===== config.mk =====
export PLATFORM = asap7
export DESIGN_NAME = rcn_uart_master
export DESIGN_NICKNAME = d
export VERILOG_FILES = /design/src/rtl/rcn_uart_master.sv
export SDC_FILE = /design/constraint.sdc
export NUM_CORES = 1
export LEC_CHECK = 0
export ABC_AREA = 1
export BUFFER_PORTS_ARGS = -buffer_cell BUFx4_ASAP7_75t_R
export CAP_MARGIN = 20
export CELL_PAD_IN_SITES_DETAIL_PLACEMENT = 1
export CELL_PAD_IN_SITES_GLOBAL_PLACEMENT = 1
export CORE_AREA = 1.2 1.2 23.4 23.6
export CORNER = TC
export DETAILED_ROUTE_END_ITERATION = 7
export DIE_AREA = 0 0 24.6 24.8
export GPL_TIMING_DRIVEN = 1
export PLACE_DENSITY_LB_ADDON = 0.1
export RECOVER_POWER = 25
export SYNTH_ARGS = -nofsm -noshare
export SYNTH_HDL_FRONTEND = slang
export SYNTH_SLANG_ARGS = --single-unit

===== constraint.sdc =====
# times in ps, capacitances in fF
create_clock -name clk -period 340 [get_ports clk]
set_input_delay 17 -clock clk [delete_from_list [all_inputs] [get_ports clk]]
set_output_delay 17 -clock clk [all_outputs]
set_load 5 [all_outputs]

===== src/rtl/rcn_uart_master.sv =====
// rcn_uart_master: bridges a UART byte stream to the RCN ring as a bus master.
// A host sends binary command frames. Each frame becomes one single-word RCN
// read or write. The bridge returns an ACK byte, plus four data bytes for reads,
// or a NAK byte.
// Optional feature: define RCN_UART_MASTER_TIMEOUT_EN to add the inter-byte
// timeout and the response timeout.
// Also contains rcn_master, the ring initiator used by the bridge.

`timescale 1ns/1ps

// rcn_master: inserts one request into the ring and strips responses addressed to it.
// Packet: [68] valid, [67] request, [66] wr, [65:60] id, [59:56] mask,
//         [55:34] addr[23:2], [33:32] seq, [31:0] data.
module rcn_master #(
  parameter int MASTER_ID = 0
) (
  input  logic        rst,
  input  logic        clk,
  input  logic [68:0] rcn_in,
  output logic [68:0] rcn_out,
  input  logic        cs,
  input  logic [1:0]  seq,
  output logic        busy,
  input  logic        wr,
  input  logic [3:0]  mask,
  input  logic [21:0] word_addr,
  input  logic [31:0] wdata,
  output logic        rdone,
  output logic        wdone,
  output logic [1:0]  rsp_seq,
  output logic [31:0] rsp_data
);

  localparam logic [5:0] MY_ID = 6'(MASTER_ID);

  logic [68:0] rin;
  logic [68:0] rout;
  logic        my_resp;
  logic        req_valid;
  logic [68:0] req;
  logic        resp_vld;
  logic        resp_wr;
  logic [1:0]  resp_seq;
  logic [31:0] resp_data;

  assign my_resp   = rin[68] && !rin[67] && (rin[65:60] == MY_ID);
  assign busy      = rin[68] && !my_resp;
  assign req_valid = cs && !busy;
  assign req       = {1'b1, 1'b1, wr, MY_ID, mask, word_addr, seq, wdata};
  assign rcn_out   = rout;

  // Ring stage: insert our request into an empty slot, remove our responses, forward the rest.
  // NOTE: sequential state is updated with non-blocking assignments so every
  // register samples pre-edge values, independent of statement order.
  always_ff @(posedge clk or posedge rst) begin
    if (rst) begin
      rin  <= '0;
      rout <= '0;
    end else begin
      rin  <= rcn_in;
      rout <= req_valid ? req : (my_resp ? 69'd0 : rin);
    end
  end

  // Capture the fields of a response addressed to this master for one cycle.
  always_ff @(posedge clk or posedge rst) begin
    if (rst) begin
      resp_vld  <= 1'b0;
      resp_wr   <= 1'b0;
      resp_seq  <= '0;
      resp_data <= '0;
    end else begin
      resp_vld  <= my_resp;
      resp_wr   <= rin[66];
      resp_seq  <= rin[33:32];
      resp_data <= rin[31:0];
    end
  end

  assign rdone    = resp_vld && !resp_wr;
  assign wdone    = resp_vld && resp_wr;
  assign rsp_seq  = resp_seq;
  assign rsp_data = resp_data;

endmodule

module rcn_uart_master #(
  parameter int          MASTER_ID    = 0,
  parameter logic [23:0] BYTE_TIMEOUT = 24'd5000000,
  parameter logic [15:0] RSP_TIMEOUT  = 16'd4096
) (
  input  logic        clk,
  input  logic        rst_n,
  input  logic [68:0] rcn_in,
  output logic [68:0] rcn_out,
  input  logic        rx_vld,
  input  logic [7:0]  rx_data,
  output logic        tx_vld,
  output logic [7:0]  tx_data,
  input  logic        tx_ready,
  output logic        active,
  output logic        rx_overrun
);

  localparam logic [7:0] ACK_BYTE = 8'h06;
  localparam logic [7:0] NAK_BYTE = 8'h15;
  localparam logic [3:0] OP_READ  = 4'h1;
  localparam logic [3:0] OP_WRITE = 4'h2;

  typedef enum logic [2:0] {
    S_IDLE, S_ADDR, S_DATA, S_ISSUE, S_WAIT, S_RSP, S_NAK
  } state_t;

  state_t      state;
  logic        cmd_wr;
  logic [3:0]  cmd_mask;
  logic [21:0] word_addr;   // address bits [23:2]; bits [1:0] are always issued as 0
  logic [31:0] wdata;
  logic [1:0]  byte_cnt;
  logic [1:0]  seq;         // next sequence number to issue
  logic [1:0]  cur_seq;     // sequence number of the outstanding request
  logic [31:0] rdata;
  logic [2:0]  rsp_left;    // data bytes still to send after the current tx byte

  logic        cs;
  logic        busy;
  logic        rdone;
  logic        wdone;
  logic [1:0]  rsp_seq;
  logic [31:0] rsp_data;
  logic        rsp_hit;
  logic        rx_ok;

`ifdef RCN_UART_MASTER_TIMEOUT_EN
  logic [23:0] byte_tmr;
  logic [15:0] rsp_tmr;
`endif

  assign cs      = (state == S_ISSUE) && !busy;
  assign rsp_hit = (rdone || wdone) && (rsp_seq == cur_seq);
  assign rx_ok   = (state == S_IDLE) || (state == S_ADDR) || (state == S_DATA);

  rcn_master #(.MASTER_ID(MASTER_ID)) u_master (
    .rst       (!rst_n),
    .clk       (clk),
    .rcn_in    (rcn_in),
    .rcn_out   (rcn_out),
    .cs        (cs),
    .seq       (seq),
    .busy      (busy),
    .wr        (cmd_wr),
    .mask      (cmd_mask),
    .word_addr (word_addr),
    .wdata     (wdata),
    .rdone     (rdone),
    .wdone     (wdone),
    .rsp_seq   (rsp_seq),
    .rsp_data  (rsp_data)
  );

  // Frame parser, transaction sequencer and response serializer.
  // NOTE: the asynchronous reset clears every control and datapath register,
  // so the FSM and all outputs reach a known state as soon as rst_n falls.
  always_ff @(posedge clk or negedge rst_n) begin
    if (!rst_n) begin
      state      <= S_IDLE;
      cmd_wr     <= 1'b0;
      cmd_mask   <= '0;
      word_addr  <= '0;
      wdata      <= '0;
      byte_cnt   <= '0;
      seq        <= '0;
      cur_seq    <= '0;
      rdata      <= '0;
      rsp_left   <= '0;
      tx_vld     <= 1'b0;
      tx_data    <= '0;
      active     <= 1'b0;
      rx_overrun <= 1'b0;
`ifdef RCN_UART_MASTER_TIMEOUT_EN
      byte_tmr   <= '0;
      rsp_tmr    <= '0;
`endif
    end else begin
      rx_overrun <= rx_vld && !rx_ok;
`ifdef RCN_UART_MASTER_TIMEOUT_EN
      // Timers clear unless a state below keeps counting; any transition clears them.
      byte_tmr   <= '0;
      rsp_tmr    <= '0;
`endif
      case (state)
        S_IDLE: begin
          if (rx_vld) begin
            cmd_wr   <= (rx_data[7:4] == OP_WRITE);
            cmd_mask <= rx_data[3:0];
            byte_cnt <= '0;
            active   <= 1'b1;
            if ((rx_data[7:4] == OP_READ) || (rx_data[7:4] == OP_WRITE)) begin
              state <= S_ADDR;
            end else begin
              state   <= S_NAK;
              tx_vld  <= 1'b1;
              tx_data <= NAK_BYTE;
            end
          end
        end

        S_ADDR: begin
          if (rx_vld) begin
            case (byte_cnt)
              2'd0:    word_addr[21:14] <= rx_data;
              2'd1:    word_addr[13:6]  <= rx_data;
              default: word_addr[5:0]   <= rx_data[7:2];
            endcase
            if (byte_cnt == 2'd2) begin
              byte_cnt <= '0;
              state    <= cmd_wr ? S_DATA : S_ISSUE;
            end else begin
              byte_cnt <= byte_cnt + 2'd1;
            end
          end
`ifdef RCN_UART_MASTER_TIMEOUT_EN
          else if (byte_tmr == BYTE_TIMEOUT) begin
            state  <= S_IDLE;
            active <= 1'b0;
          end else begin
            byte_tmr <= byte_tmr + 24'd1;
          end
`endif
        end

        S_DATA: begin
          if (rx_vld) begin
            wdata    <= {wdata[23:0], rx_data};
            byte_cnt <= byte_cnt + 2'd1;
            if (byte_cnt == 2'd3) begin
              state <= S_ISSUE;
            end
          end
`ifdef RCN_UART_MASTER_TIMEOUT_EN
          else if (byte_tmr == BYTE_TIMEOUT) begin
            state  <= S_IDLE;
            active <= 1'b0;
          end else begin
            byte_tmr <= byte_tmr + 24'd1;
          end
`endif
        end

        S_ISSUE: begin
          if (!busy) begin
            cur_seq <= seq;
            seq     <= seq + 2'd1;
            state   <= S_WAIT;
          end
`ifdef RCN_UART_MASTER_TIMEOUT_EN
          else if (rsp_tmr == RSP_TIMEOUT) begin
            cur_seq <= seq;
            seq     <= seq + 2'd1;
            state   <= S_NAK;
            tx_vld  <= 1'b1;
            tx_data <= NAK_BYTE;
          end else begin
            rsp_tmr <= rsp_tmr + 16'd1;
          end
`endif
        end

        S_WAIT: begin
          if (rsp_hit) begin
            rdata    <= rsp_data;
            rsp_left <= rdone ? 3'd4 : 3'd0;
            state    <= S_RSP;
            tx_vld   <= 1'b1;
            tx_data  <= ACK_BYTE;
          end
`ifdef RCN_UART_MASTER_TIMEOUT_EN
          else if (rsp_tmr == RSP_TIMEOUT) begin
            state   <= S_NAK;
            tx_vld  <= 1'b1;
            tx_data <= NAK_BYTE;
          end else begin
            rsp_tmr <= rsp_tmr + 16'd1;
          end
`endif
        end

        S_RSP: begin
          if (tx_ready) begin
            if (rsp_left == 3'd0) begin
              tx_vld <= 1'b0;
              state  <= S_IDLE;
              active <= 1'b0;
            end else begin
              tx_data  <= rdata[31:24];
              rdata    <= {rdata[23:0], 8'h00};
              rsp_left <= rsp_left - 3'd1;
            end
          end
        end

        S_NAK: begin
          if (tx_ready) begin
            tx_vld <= 1'b0;
            state  <= S_IDLE;
            active <= 1'b0;
          end
        end

        default: begin
          state  <= S_IDLE;
          tx_vld <= 1'b0;
          active <= 1'b0;
        end
      endcase
    end
  end

endmodule

==> impl_metrics.toml, run 1 <==
[route]
vias = 12410
drtIter0Drc = 273
drc = 0
drtAntennaViolNets = 0
wl_um = 4449
wl_per_cell_um = 2.213
vias_per_cell = 6.172
first_pass_iters = 4

[critical_path]
worstSetupPathType = "flip-flop to flip-flop"
rrSetupSlack_ps = 20
crit_required_ps = 409
slowest_delay_ps = 75
cp-end-kind = "flip-flop"
reg2reg_depth = 8
crit_family = "simple AND/OR/NAND/NOR gates"
cp.depth = 8
crit_arrival_ps = 388
crit_fanout = 26
crit_buf_inv = 2
path_cells = "BUFx3 -> NAND2x2 -> NOR2x2 -> AND2x4 -> NOR2x2 -> INVx4 -> OR3x1 -> NAND2x1"
reg2reg_to = "rdata[21]"
start_kind = "flip-flop"
r2r_start = "state[1]"
slowest_stage = "DFFASRHQNx1"
critPathMostFrequentCell = "NOR2x2"

[timing]
slew_headroom_pct = -36.48
tightest_slew_ps = 436.7
finalHoldViolCount = 0
setup_tns_ps = 0
skew_ps = 9.613
report.final.slew_viol_count = 77
period_share_pct = 93.98
setup_slack_ps = 20.47
setup_viol = 0
rsz0062_at_grt = "false"
fmax_ghz = 3.130
final.min_clock_period_ps = 319.5

[global_route]
grt_pass1_wl_um = 6719
grt_overflow_total = 0
grt_pass1_vias = 12020
grtUsageTotal_pct = 8.625
grt_start_max_net_pins = 77

[yosys]
synth_area_leaders = "DFFASRHQNx1 (62%), OAI21x1 (5.9%), AO21x1 (5.5%), OR3x1 (4.3%), INVx1 (3.7%)"
avgSynthCellArea_um2 = 0.1689
ys_top_cells_by_count = "DFFASRHQNx1 (288), INVx1 (146), AO21x1 (110)"
synth_top_area_share_pct = 62.46
synthCells = 1035
yosys.area_share.adder_pct = 0
yosysSeqAreaShare_pct = 62.46
ys_ff_latch = 288
yosysTopAreaCell = "DFFASRHQNx1"
syn-cell-area_um2 = 174.8
netlist-cell-type-count = 38
yosys.area_share.simple_pct = 15.17
synth_comb_area_leader = "simple AND/OR/NAND/NOR gates"
synth-xor-area-share_pct = 0.6423
ys.flop_type = "DFFASRHQNx1"
synth_compound_area_share_pct = 14.56
synth_most_common_cell = "DFFASRHQNx1"
ys_warn_count = 1
async_flop_share_pct = 100.0

[floorplan]
die_area_um2 = 610.1
core-area_um2 = 490.2
io_pins = 161
die_h_um = 24.80
die_x_um = 24.60
rows = 82
start_util_pct = 35.66

[finish]
syn_to_final_growth_pct = 37.30
multi_input_area_um2 = 53.10
fillers = 3184
num_antenna_cells = 0
finish.utilization_pct = 48.96
regArea_um2 = 109.2
layout-drive-gt1-share_pct = 35.54
nets = 1915

[min_path]
worst_hold_path_type = "primary input to flip-flop"
holdPathEnd = "word_addr[13]"
min-delay-start = "rx_data[7]"
holdPathStages = 4

[cts]
cts_num_sinks = 288
clk_pin_slew_ps = 17
cts-root-buf = "BUFx8"
clk_latency_ps = 91
numCtsBuffers = 18
cts_tree = "built"
clockBufferDepth = 3
ctsHtreeMaxLevel = 1

[power_and_ir_drop]
pwr_density_cell_nw_per_um2 = 15330
irDropWorstVdd_mv = 4.958
p_leak_nw = 157.7

[place]
port_buffers = 160
routabilityCongestion = 0.5252
dp_hpwl_um = 2767
pre_cts_ws_ps = 25.66

[outcome]
violations = "max-slew violations"
outcome = "finished with violations"

[flow_run]
drv_cap = 0
[area by class of cell]
type | instances | share of cell area (%)
clock inverter | 5 | 0.2977
clock buffer | 27 | 2.807
tie | 288 | 5.249
timing repair buffer | 554 | 19.13
inverter | 153 | 2.898
multi-input combinational | 531 | 22.13
sequential | 288 | 45.49
tap | 164 | 1.993
[metrics by stage]
| step | hold slack (ps) | total power, mW | std cells | instance area [µm²] |
|---|---|---|---|---|
| 2_1_floorplan | -4.163 | 2.580 | 1322 | 187.3 |
| 3_3_place_gp | 29.50 | 2.829 | 1615 | 206.5 |
| 3_5_place_dp | 29.55 | 2.839 | 1615 | 206.5 |
| 4_1_cts | -33.85 | 3.696 | 1978 | 238.2 |
| 5_1_grt | 0.1753 | 3.812 | 2010 | 240.0 |
| 6_report | 3.197 | 3.679 | 2010 | 240.0 |
[state kept, by name, indices dropped and copies added, names as in the netlist, 2 cells and up]
name / flops
u_master.rcn_out: 69
u_master.rin: 69
rdata: 32
u_master.rsp_data: 32
wdata: 32
word_addr: 22
tx_data: 8
cmd_mask: 4
rsp_left: 3
state: 3
byte_cnt: 2
cur_seq: 2
seq: 2
u_master.rsp_seq: 2
[layout by cell type (no fill, tap or decap), types with 2 or more instances in the layout]
master,count
BUFx2,372
DFFASRHQNx1,288
TIEHIx1,288
BUFx4,159
INVx1,146
AO21x1,110
OAI21x1,88
OR3x1,85
NAND2x1,66
NOR2x1,49
AND3x1,33
OA21x2,25
BUFx3,17
BUFx16f,15
AOI21x1,9
NOR2x2,9
BUFx8,9
OR4x1,8
AND2x2,7
NAND2x2,7
BUFx6f,7
XOR2x2,6
AOI211x1,6
INVx3,5
NAND3x1,5
AND4x1,4
INVx5,3
OA211x2,3
OAI22x1,2
INVx4,2
BUFx10,2
[layer usage]
| metal | wire length [µm] | global-route usage (%) | part of all wire (%) |
|---|---|---|---|
| M2 | 1670 | 18.97 | 38 |
| M5 | 144 | 1.740 | 3.2 |
| M7 | 0 | 0 | 0 |
| M3 | 2358 | 18.97 | 53 |
| M4 | 276 | 2.248 | 6.2 |
| M6 | 0 | 0 | 0 |
[report_power, final]
group	internal (mW)	switching [mW]	total, mW	leakage (nW)
logic	0.650	0.810	1.46	95.5
clock network	0.419	0.363	0.781	10.9
registers	1.23	0.203	1.44	51.3
total	2.30	1.38	3.68	158
[kinds of logic (layout without fill, tap and decap cells)]
family | count (synthesis) | count (layout)
flops | 288 | 288
simple gates | 279 | 279
xor+xnor | 7 | 7
compound gates | 245 | 245
other cells | 1 | 288
buf+inv | 215 | 739
[tightest hold or removal path: cells and delay by family]
kind,cells,cell delay [ps]
AOI/OAI and AO/OA,1,24
buffers and inverters,3,65
[how the worst max path moves through the flow]
stage / from / to
after floorplan: state[1] / u_master.rcn_out[57]
after global placement: state[1] / rdata[28]
after detailed placement: state[1] / rdata[24]
after CTS: state[1] / rdata[21]
after global routing: state[1] / rdata[21]
final: state[1] / rdata[21]
[timing repair]
item	4_1_cts	5_1_grt
hold buffers	331	32
endpoints found under the hold margin	202	15
setup buffers	0	0
(Power assumes the default switching activity.)
==> inputs of run 2 (changes only) <==
ABC_AREA = default   (was 1)
CORE_AREA = 1.2 1.2 23 23.2   (was 1.2 1.2 23.4 23.6)
DIE_AREA = 0 0 24.2 24.4   (was 0 0 24.6 24.8)
==> impl_metrics.toml, run 2 <==
[power_and_ir_drop]
pwr_density_cell_nw_per_um2 = 14980
irDropWorstVdd_mv = 7.927
total_power_mw = 3.430
p_leak_nw = 152.9

[critical_path]
crit_fanout = 38
crit_arrival_ps = 406
cp-end-kind = "flip-flop"
crit_family = "simple AND/OR/NAND/NOR gates"
slowest_stage = "DFFASRHQNx1"
path_cells = "AND2x4 -> AND3x1 -> AOI221x1 -> BUFx10 -> NAND2x1 -> OAI22x1"
slowest_delay_ps = 84
start_kind = "flip-flop"
crit_buf_inv = 1
crit_required_ps = 414
worstSetupPathType = "flip-flop to flip-flop"

[yosys]
yosysTopAreaCell = "DFFASRHQNx1"
synth_top_area_share_pct = 64.76
yosysSeqAreaShare_pct = 64.76
netlist-cell-type-count = 35
ys_ff_latch = 288
ys_warn_count = 1
syn-cell-area_um2 = 168.6
synth_most_common_cell = "DFFASRHQNx1"
ys_top_cells_by_count = "DFFASRHQNx1 (288), INVx1 (132), OR3x1 (68)"
ys.flop_type = "DFFASRHQNx1"
avgSynthCellArea_um2 = 0.1758
synth_area_leaders = "DFFASRHQNx1 (65%), OAI21x1 (4.4%), AOI21x1 (3.9%), OR3x1 (3.5%), INVx1 (3.4%)"
async_flop_share_pct = 100.0
synthCells = 959

[timing]
tightest_slew_ps = 457.6
setup_tns_ps = 0
final.min_clock_period_ps = 332.0
report.final.slew_viol_count = 165
rsz0062_at_grt = "false"
skew_ps = 8.278
period_share_pct = 97.65
setup_slack_ps = 7.991
fmax_ghz = 3.012
finalHoldViolCount = 0
slew_headroom_pct = -43.01
setup_viol = 0

[cts]
cts_resized = 0
cts_tree = "built"
clk_pin_slew_ps = 21
numCtsBuffers = 17
clockBufferDepth = 3
ctsHtreeMaxLevel = 1
clk_latency_ps = 87
cts-root-buf = "BUFx8"
cts_setup_buffers = 0
cts_num_sinks = 288

[min_path]
worst_hold_path_type = "primary input to flip-flop"

[finish]
mostFrequentLayoutCells = "BUFx2 (312), DFFASRHQNx1 (288), TIEHIx1 (288)"
syn_to_final_growth_pct = 35.82
num_antenna_cells = 0
final_common_cell = "BUFx2"
layout-drive-gt1-share_pct = 35.63
fin_area_um2 = 229.0
nets = 1780

[outcome]
outcome = "finished with violations"
violations = "max-slew violations"

[floorplan]
io_pins = 161
die_area_um2 = 590.5
start_util_pct = 35.95
die_x_um = 24.20
die_h_um = 24.40
rows = 80
core-area_um2 = 468.9

[place]
routabilityCongestion = 0.5512
pre_cts_ws_ps = 21.25
dp_hpwl_um = 2638
place_area_um2 = 200.7
port_buffers = 160

[route]
first_pass_iters = 4
wl_per_cell_um = 2.238
drtIter0Drc = 272
drc = 0
drtAntennaViolNets = 0
vias_per_cell = 6.374
vias = 11910
wl_um = 4182

[flow_run]
drv_cap = 0

[global_route]
grt_start_max_net_pins = 90
grtUsageTotal_pct = 8.578
grt_pass1_wl_um = 6486
grt_pass1_vias = 11530
grt_overflow_total = 0
## run 2: changes by cell type after synthesis, moves of 17 or more
cell     delta
AND2x2     +27
AND4x1     +32
AO21x1     -61
AOI21x1    +47
NAND2x1    -32
NOR2x1     -23
OAI21x1    -25
OR3x1      -17
## run 2: metal layers
metal / wire length, µm / global-route usage, % / share of wire [%]
M2: 1631 / 20.36 / 39
M3: 2103 / 17.82 / 50
M4: 309 / 1.876 / 7.4
M5: 137 / 1.902 / 3.3
M6: 0 / 0 / 0
M7: 0 / 0 / 0
## run 2: through the flow
| stage | hold slack [ps] | std cells | util (%) |
|---|---|---|---|
| final | 3.540 | 1869 | 48.83 |
| after global routing | 0.4080 | 1869 | 48.83 |
| after CTS | 0.7000 | 1867 | 48.90 |
| after detailed placement | 26.21 | 1535 | 42.80 |
| after global placement | 26.93 | 1535 | 42.80 |
| after floorplan | -4.163 | 1246 | - |
## run 2: worst paths after layout
kind | start | depth (start not counted) | to | slack [ps]
setup / recovery | state[1] | 6 | rdata[7] | 8
hold / removal | rcn_in[54] | 5 | u_master.rin[54] | 4
setup reg to reg | state[1] | 6 | rdata[7] | 8
hold reg to reg | u_master.rsp_data[3] | 1 | rdata[3] | 46
max in group asynchronous | rst_n | 5 | u_master.rcn_out[63] | 142
min in group asynchronous | rst_n | 5 | u_master.rsp_data[10] | 31
## run 2: area by class of cell
| class | instances | area (µm²) |
|---|---|---|
| clock buffer | 22 | 5.642 |
| clock inverter | 7 | 0.8748 |
| fill | 3007 | 239.9 |
| inverter | 133 | 5.832 |
| multi-input combinational | 478 | 48.49 |
| sequential | 288 | 109.2 |
| tap | 160 | 4.666 |
| tie | 288 | 12.60 |
| timing repair buffer | 493 | 41.70 |
## run 2: cells by family (layout without fill, tap and decap cells)
family	Yosys count	after routing	synth area share (%)
buf+inv	192	655	6.452
compound gates	221	221	14.49
other cells	1	288	0.02594
xor+xnor	7	7	0.6746
flops	288	288	64.76
simple gates	250	250	13.60
## run 2: worst min-delay path: stages
cell and delay [ps]:
BUFx2 15, BUFx2 17, BUFx2 17, BUFx4 24
BUFx2 18
## run 2: where the power goes
group | switching [mW] | internal, mW
clock network | 0.358 | 0.358
logic | 0.680 | 0.571
registers | 0.211 | 1.25
total | 1.25 | 2.18
## run 2: timing repair
item,CTS,global route
endpoints found under the setup margin,0,0
hold buffers,303,2
hold endpoints to repair,247,3
==> inputs of run 3 (changes only) <==
clock period = 269 ps   (was 340 ps; I/O delays follow)
==> impl_metrics.toml, run 3 (same netlist as run 2, synthesis figures left out) <==
[finish]
final_common_cell = "BUFx2"
mostFrequentLayoutCells = "BUFx2 (382), DFFASRHQNx1 (288), TIEHIx1 (288)"
layout-drive-gt1-share_pct = 42.05
nets = 1940
finish.utilization_pct = 52.67
stdcell_count = 2029
fillers = 3112
regArea_um2 = 109.2
num_antenna_cells = 0
multi_input_area_um2 = 49.60
syn_to_final_growth_pct = 46.48

[timing]
rsz0062_at_grt = "true"
skew_ps = 8.392
fmax_ghz = 3.492
tightest_slew_ps = 368.4
report.final.slew_viol_count = 69
finalHoldViolCount = 0
setup_viol = 125
final.min_clock_period_ps = 286.3
slew_headroom_pct = -15.11
setup_slack_ps = -17.33
period_share_pct = 106.4
setup_tns_ps = -1239

[route]
drc = 0
m4_length_um = 340
wl_m3_um = 2321
first_pass_iters = 3
drtAntennaViolNets = 0
wl_m2_um = 1809
vias_per_cell = 6.311
wl_um = 4620
drtIter0Drc = 291
vias = 12810
wl_per_cell_um = 2.277

[critical_path]
crit_required_ps = 349
reg2reg_to = "seq[0]"
rrSetupSlack_ps = -17
cp-end-kind = "flip-flop"
slowest_stage = "DFFASRHQNx1"
crit_arrival_ps = 366
path_cells = "AND5x1 -> AND4x2 -> OA21x2 -> BUFx3 -> BUFx6f -> XNOR2x2"
start_kind = "flip-flop"
crit_fanout = 8
slowest_delay_ps = 63
reg2reg_depth = 6
r2r_start = "u_master.rin[67]"
worstSetupPathType = "flip-flop to flip-flop"

[floorplan]
core-area_um2 = 468.9
io_pins = 161
die_x_um = 24.20
rows = 80
die_area_um2 = 590.5
die_h_um = 24.40
start_util_pct = 35.95

[flow_run]
drv_cap = 0

[outcome]
violations = "max-slew violations, negative setup slack"
outcome = "finished with violations"

[global_route]
grt_overflow_total = 0
grt_pass1_vias = 12060
grt_pass1_wl_um = 6767
grtUsageTotal_pct = 8.987
grt_start_max_net_pins = 69

[place]
routabilityCongestion = 0.5517
pre_cts_ws_ps = -14.08
dp_hpwl_um = 2855
port_buffers = 160
dp.cells = 1605

[cts]
numCtsBuffers = 17
cts_num_sinks = 288
clk_latency_ps = 89
ctsHtreeMaxLevel = 1
cts-root-buf = "BUFx8"
clockBufferDepth = 3
cts_tree = "built"
clk_pin_slew_ps = 17

[power_and_ir_drop]
p_leak_nw = 183.3
total_power_mw = 4.653
pwr_density_cell_nw_per_um2 = 18840
irDropWorstVdd_mv = 9.501

[min_path]
worst_hold_path_type = "primary input to flip-flop"
holdPathStages = 5
holdPathEnd = "u_master.rin[40]"
min-delay-start = "rcn_in[40]"
==> run 3: changes by cell type in the layout (fill, tap and decap cells not counted), moves of 4 or more <==
cell	change
NAND2x1	-4
BUFx3	+42
NAND2x2	+4
NOR2x1	-5
BUFx12f	+10
BUFx4f	+7
NOR2x2	+5
BUFx6f	+31
AND3x1	-4
BUFx2	+70
==> run 3: worst max-delay path by stage <==
stage | cells after the start | startpoint | slack [ps] | to
2_1_floorplan | 6 | state[1] | -11 | state[1]
3_3_place_gp | 7 | state[1] | -10 | rdata[4]
3_5_place_dp | 7 | state[1] | -14 | rdata[5]
4_1_cts | 8 | state[1] | -12 | tx_data[6]
5_1_grt | 7 | u_master.rin[62] | -24 | u_master.rcn_out[42]
6_report | 6 | u_master.rin[67] | -17 | seq[0]
==> run 3: per-layer routing <==
layer	GRT usage (%)	vias to the layer above	share of wire (%)
M7	0	-	0
M6	0	0	0
M5	1.882	0	3.2
M4	1.948	122	7.4
M3	18.64	678	50
M2	21.49	7363	39
M1	-	4642	-
==> run 3: worst max-delay path: cells and delay by family (launching register included) <==
family	cells	cell delay [ps]
AOI/OAI and AO/OA	1	40
xor gates and xnor gates	1	37
buffers and inverters	2	47
DFF	1	63
and+or+nand+nor	2	89
==> run 3: final cells by class <==
cell class	instances	share of cell area [%]
well taps	160	1.889
multi-input cells	478	20.09
tie cells	288	5.101
repair buffers	653	23.66
flip-flops and latches	288	44.21
clock inverters	6	0.3424
clock buffers	23	2.344
inverters	133	2.367
==> run 3: power by group <==
| part | total [mW] | leakage [nW] | internal (mW) | switching [mW] |
|---|---|---|---|---|
| clock network | 0.915 | 9.67 | 0.461 | 0.454 |
| registers | 1.85 | 52.5 | 1.58 | 0.262 |
| logic | 1.89 | 121 | 0.947 | 0.946 |
| total | 4.65 | 183 | 2.99 | 1.66 |
==> run 3: timing repair <==
item / in CTS / in global routing
setup endpoints to repair: 136 / 146
hold buffers: 331 / 40
endpoints found under the hold margin: 321 / 15
pin swaps: 29 / 23
cloned: 1 / 8
setup buffers: 4 / 12
==> run 3: through the flow <==
step / cell area [µm²] / hold WS, ps
final: 247.0 / 2.587
after global routing: 247.0 / -0.01599
after CTS: 240.6 / -35.51
after detailed placement: 208.1 / 21.53
after global placement: 208.1 / 19.61
after floorplan: 181.5 / -7.713
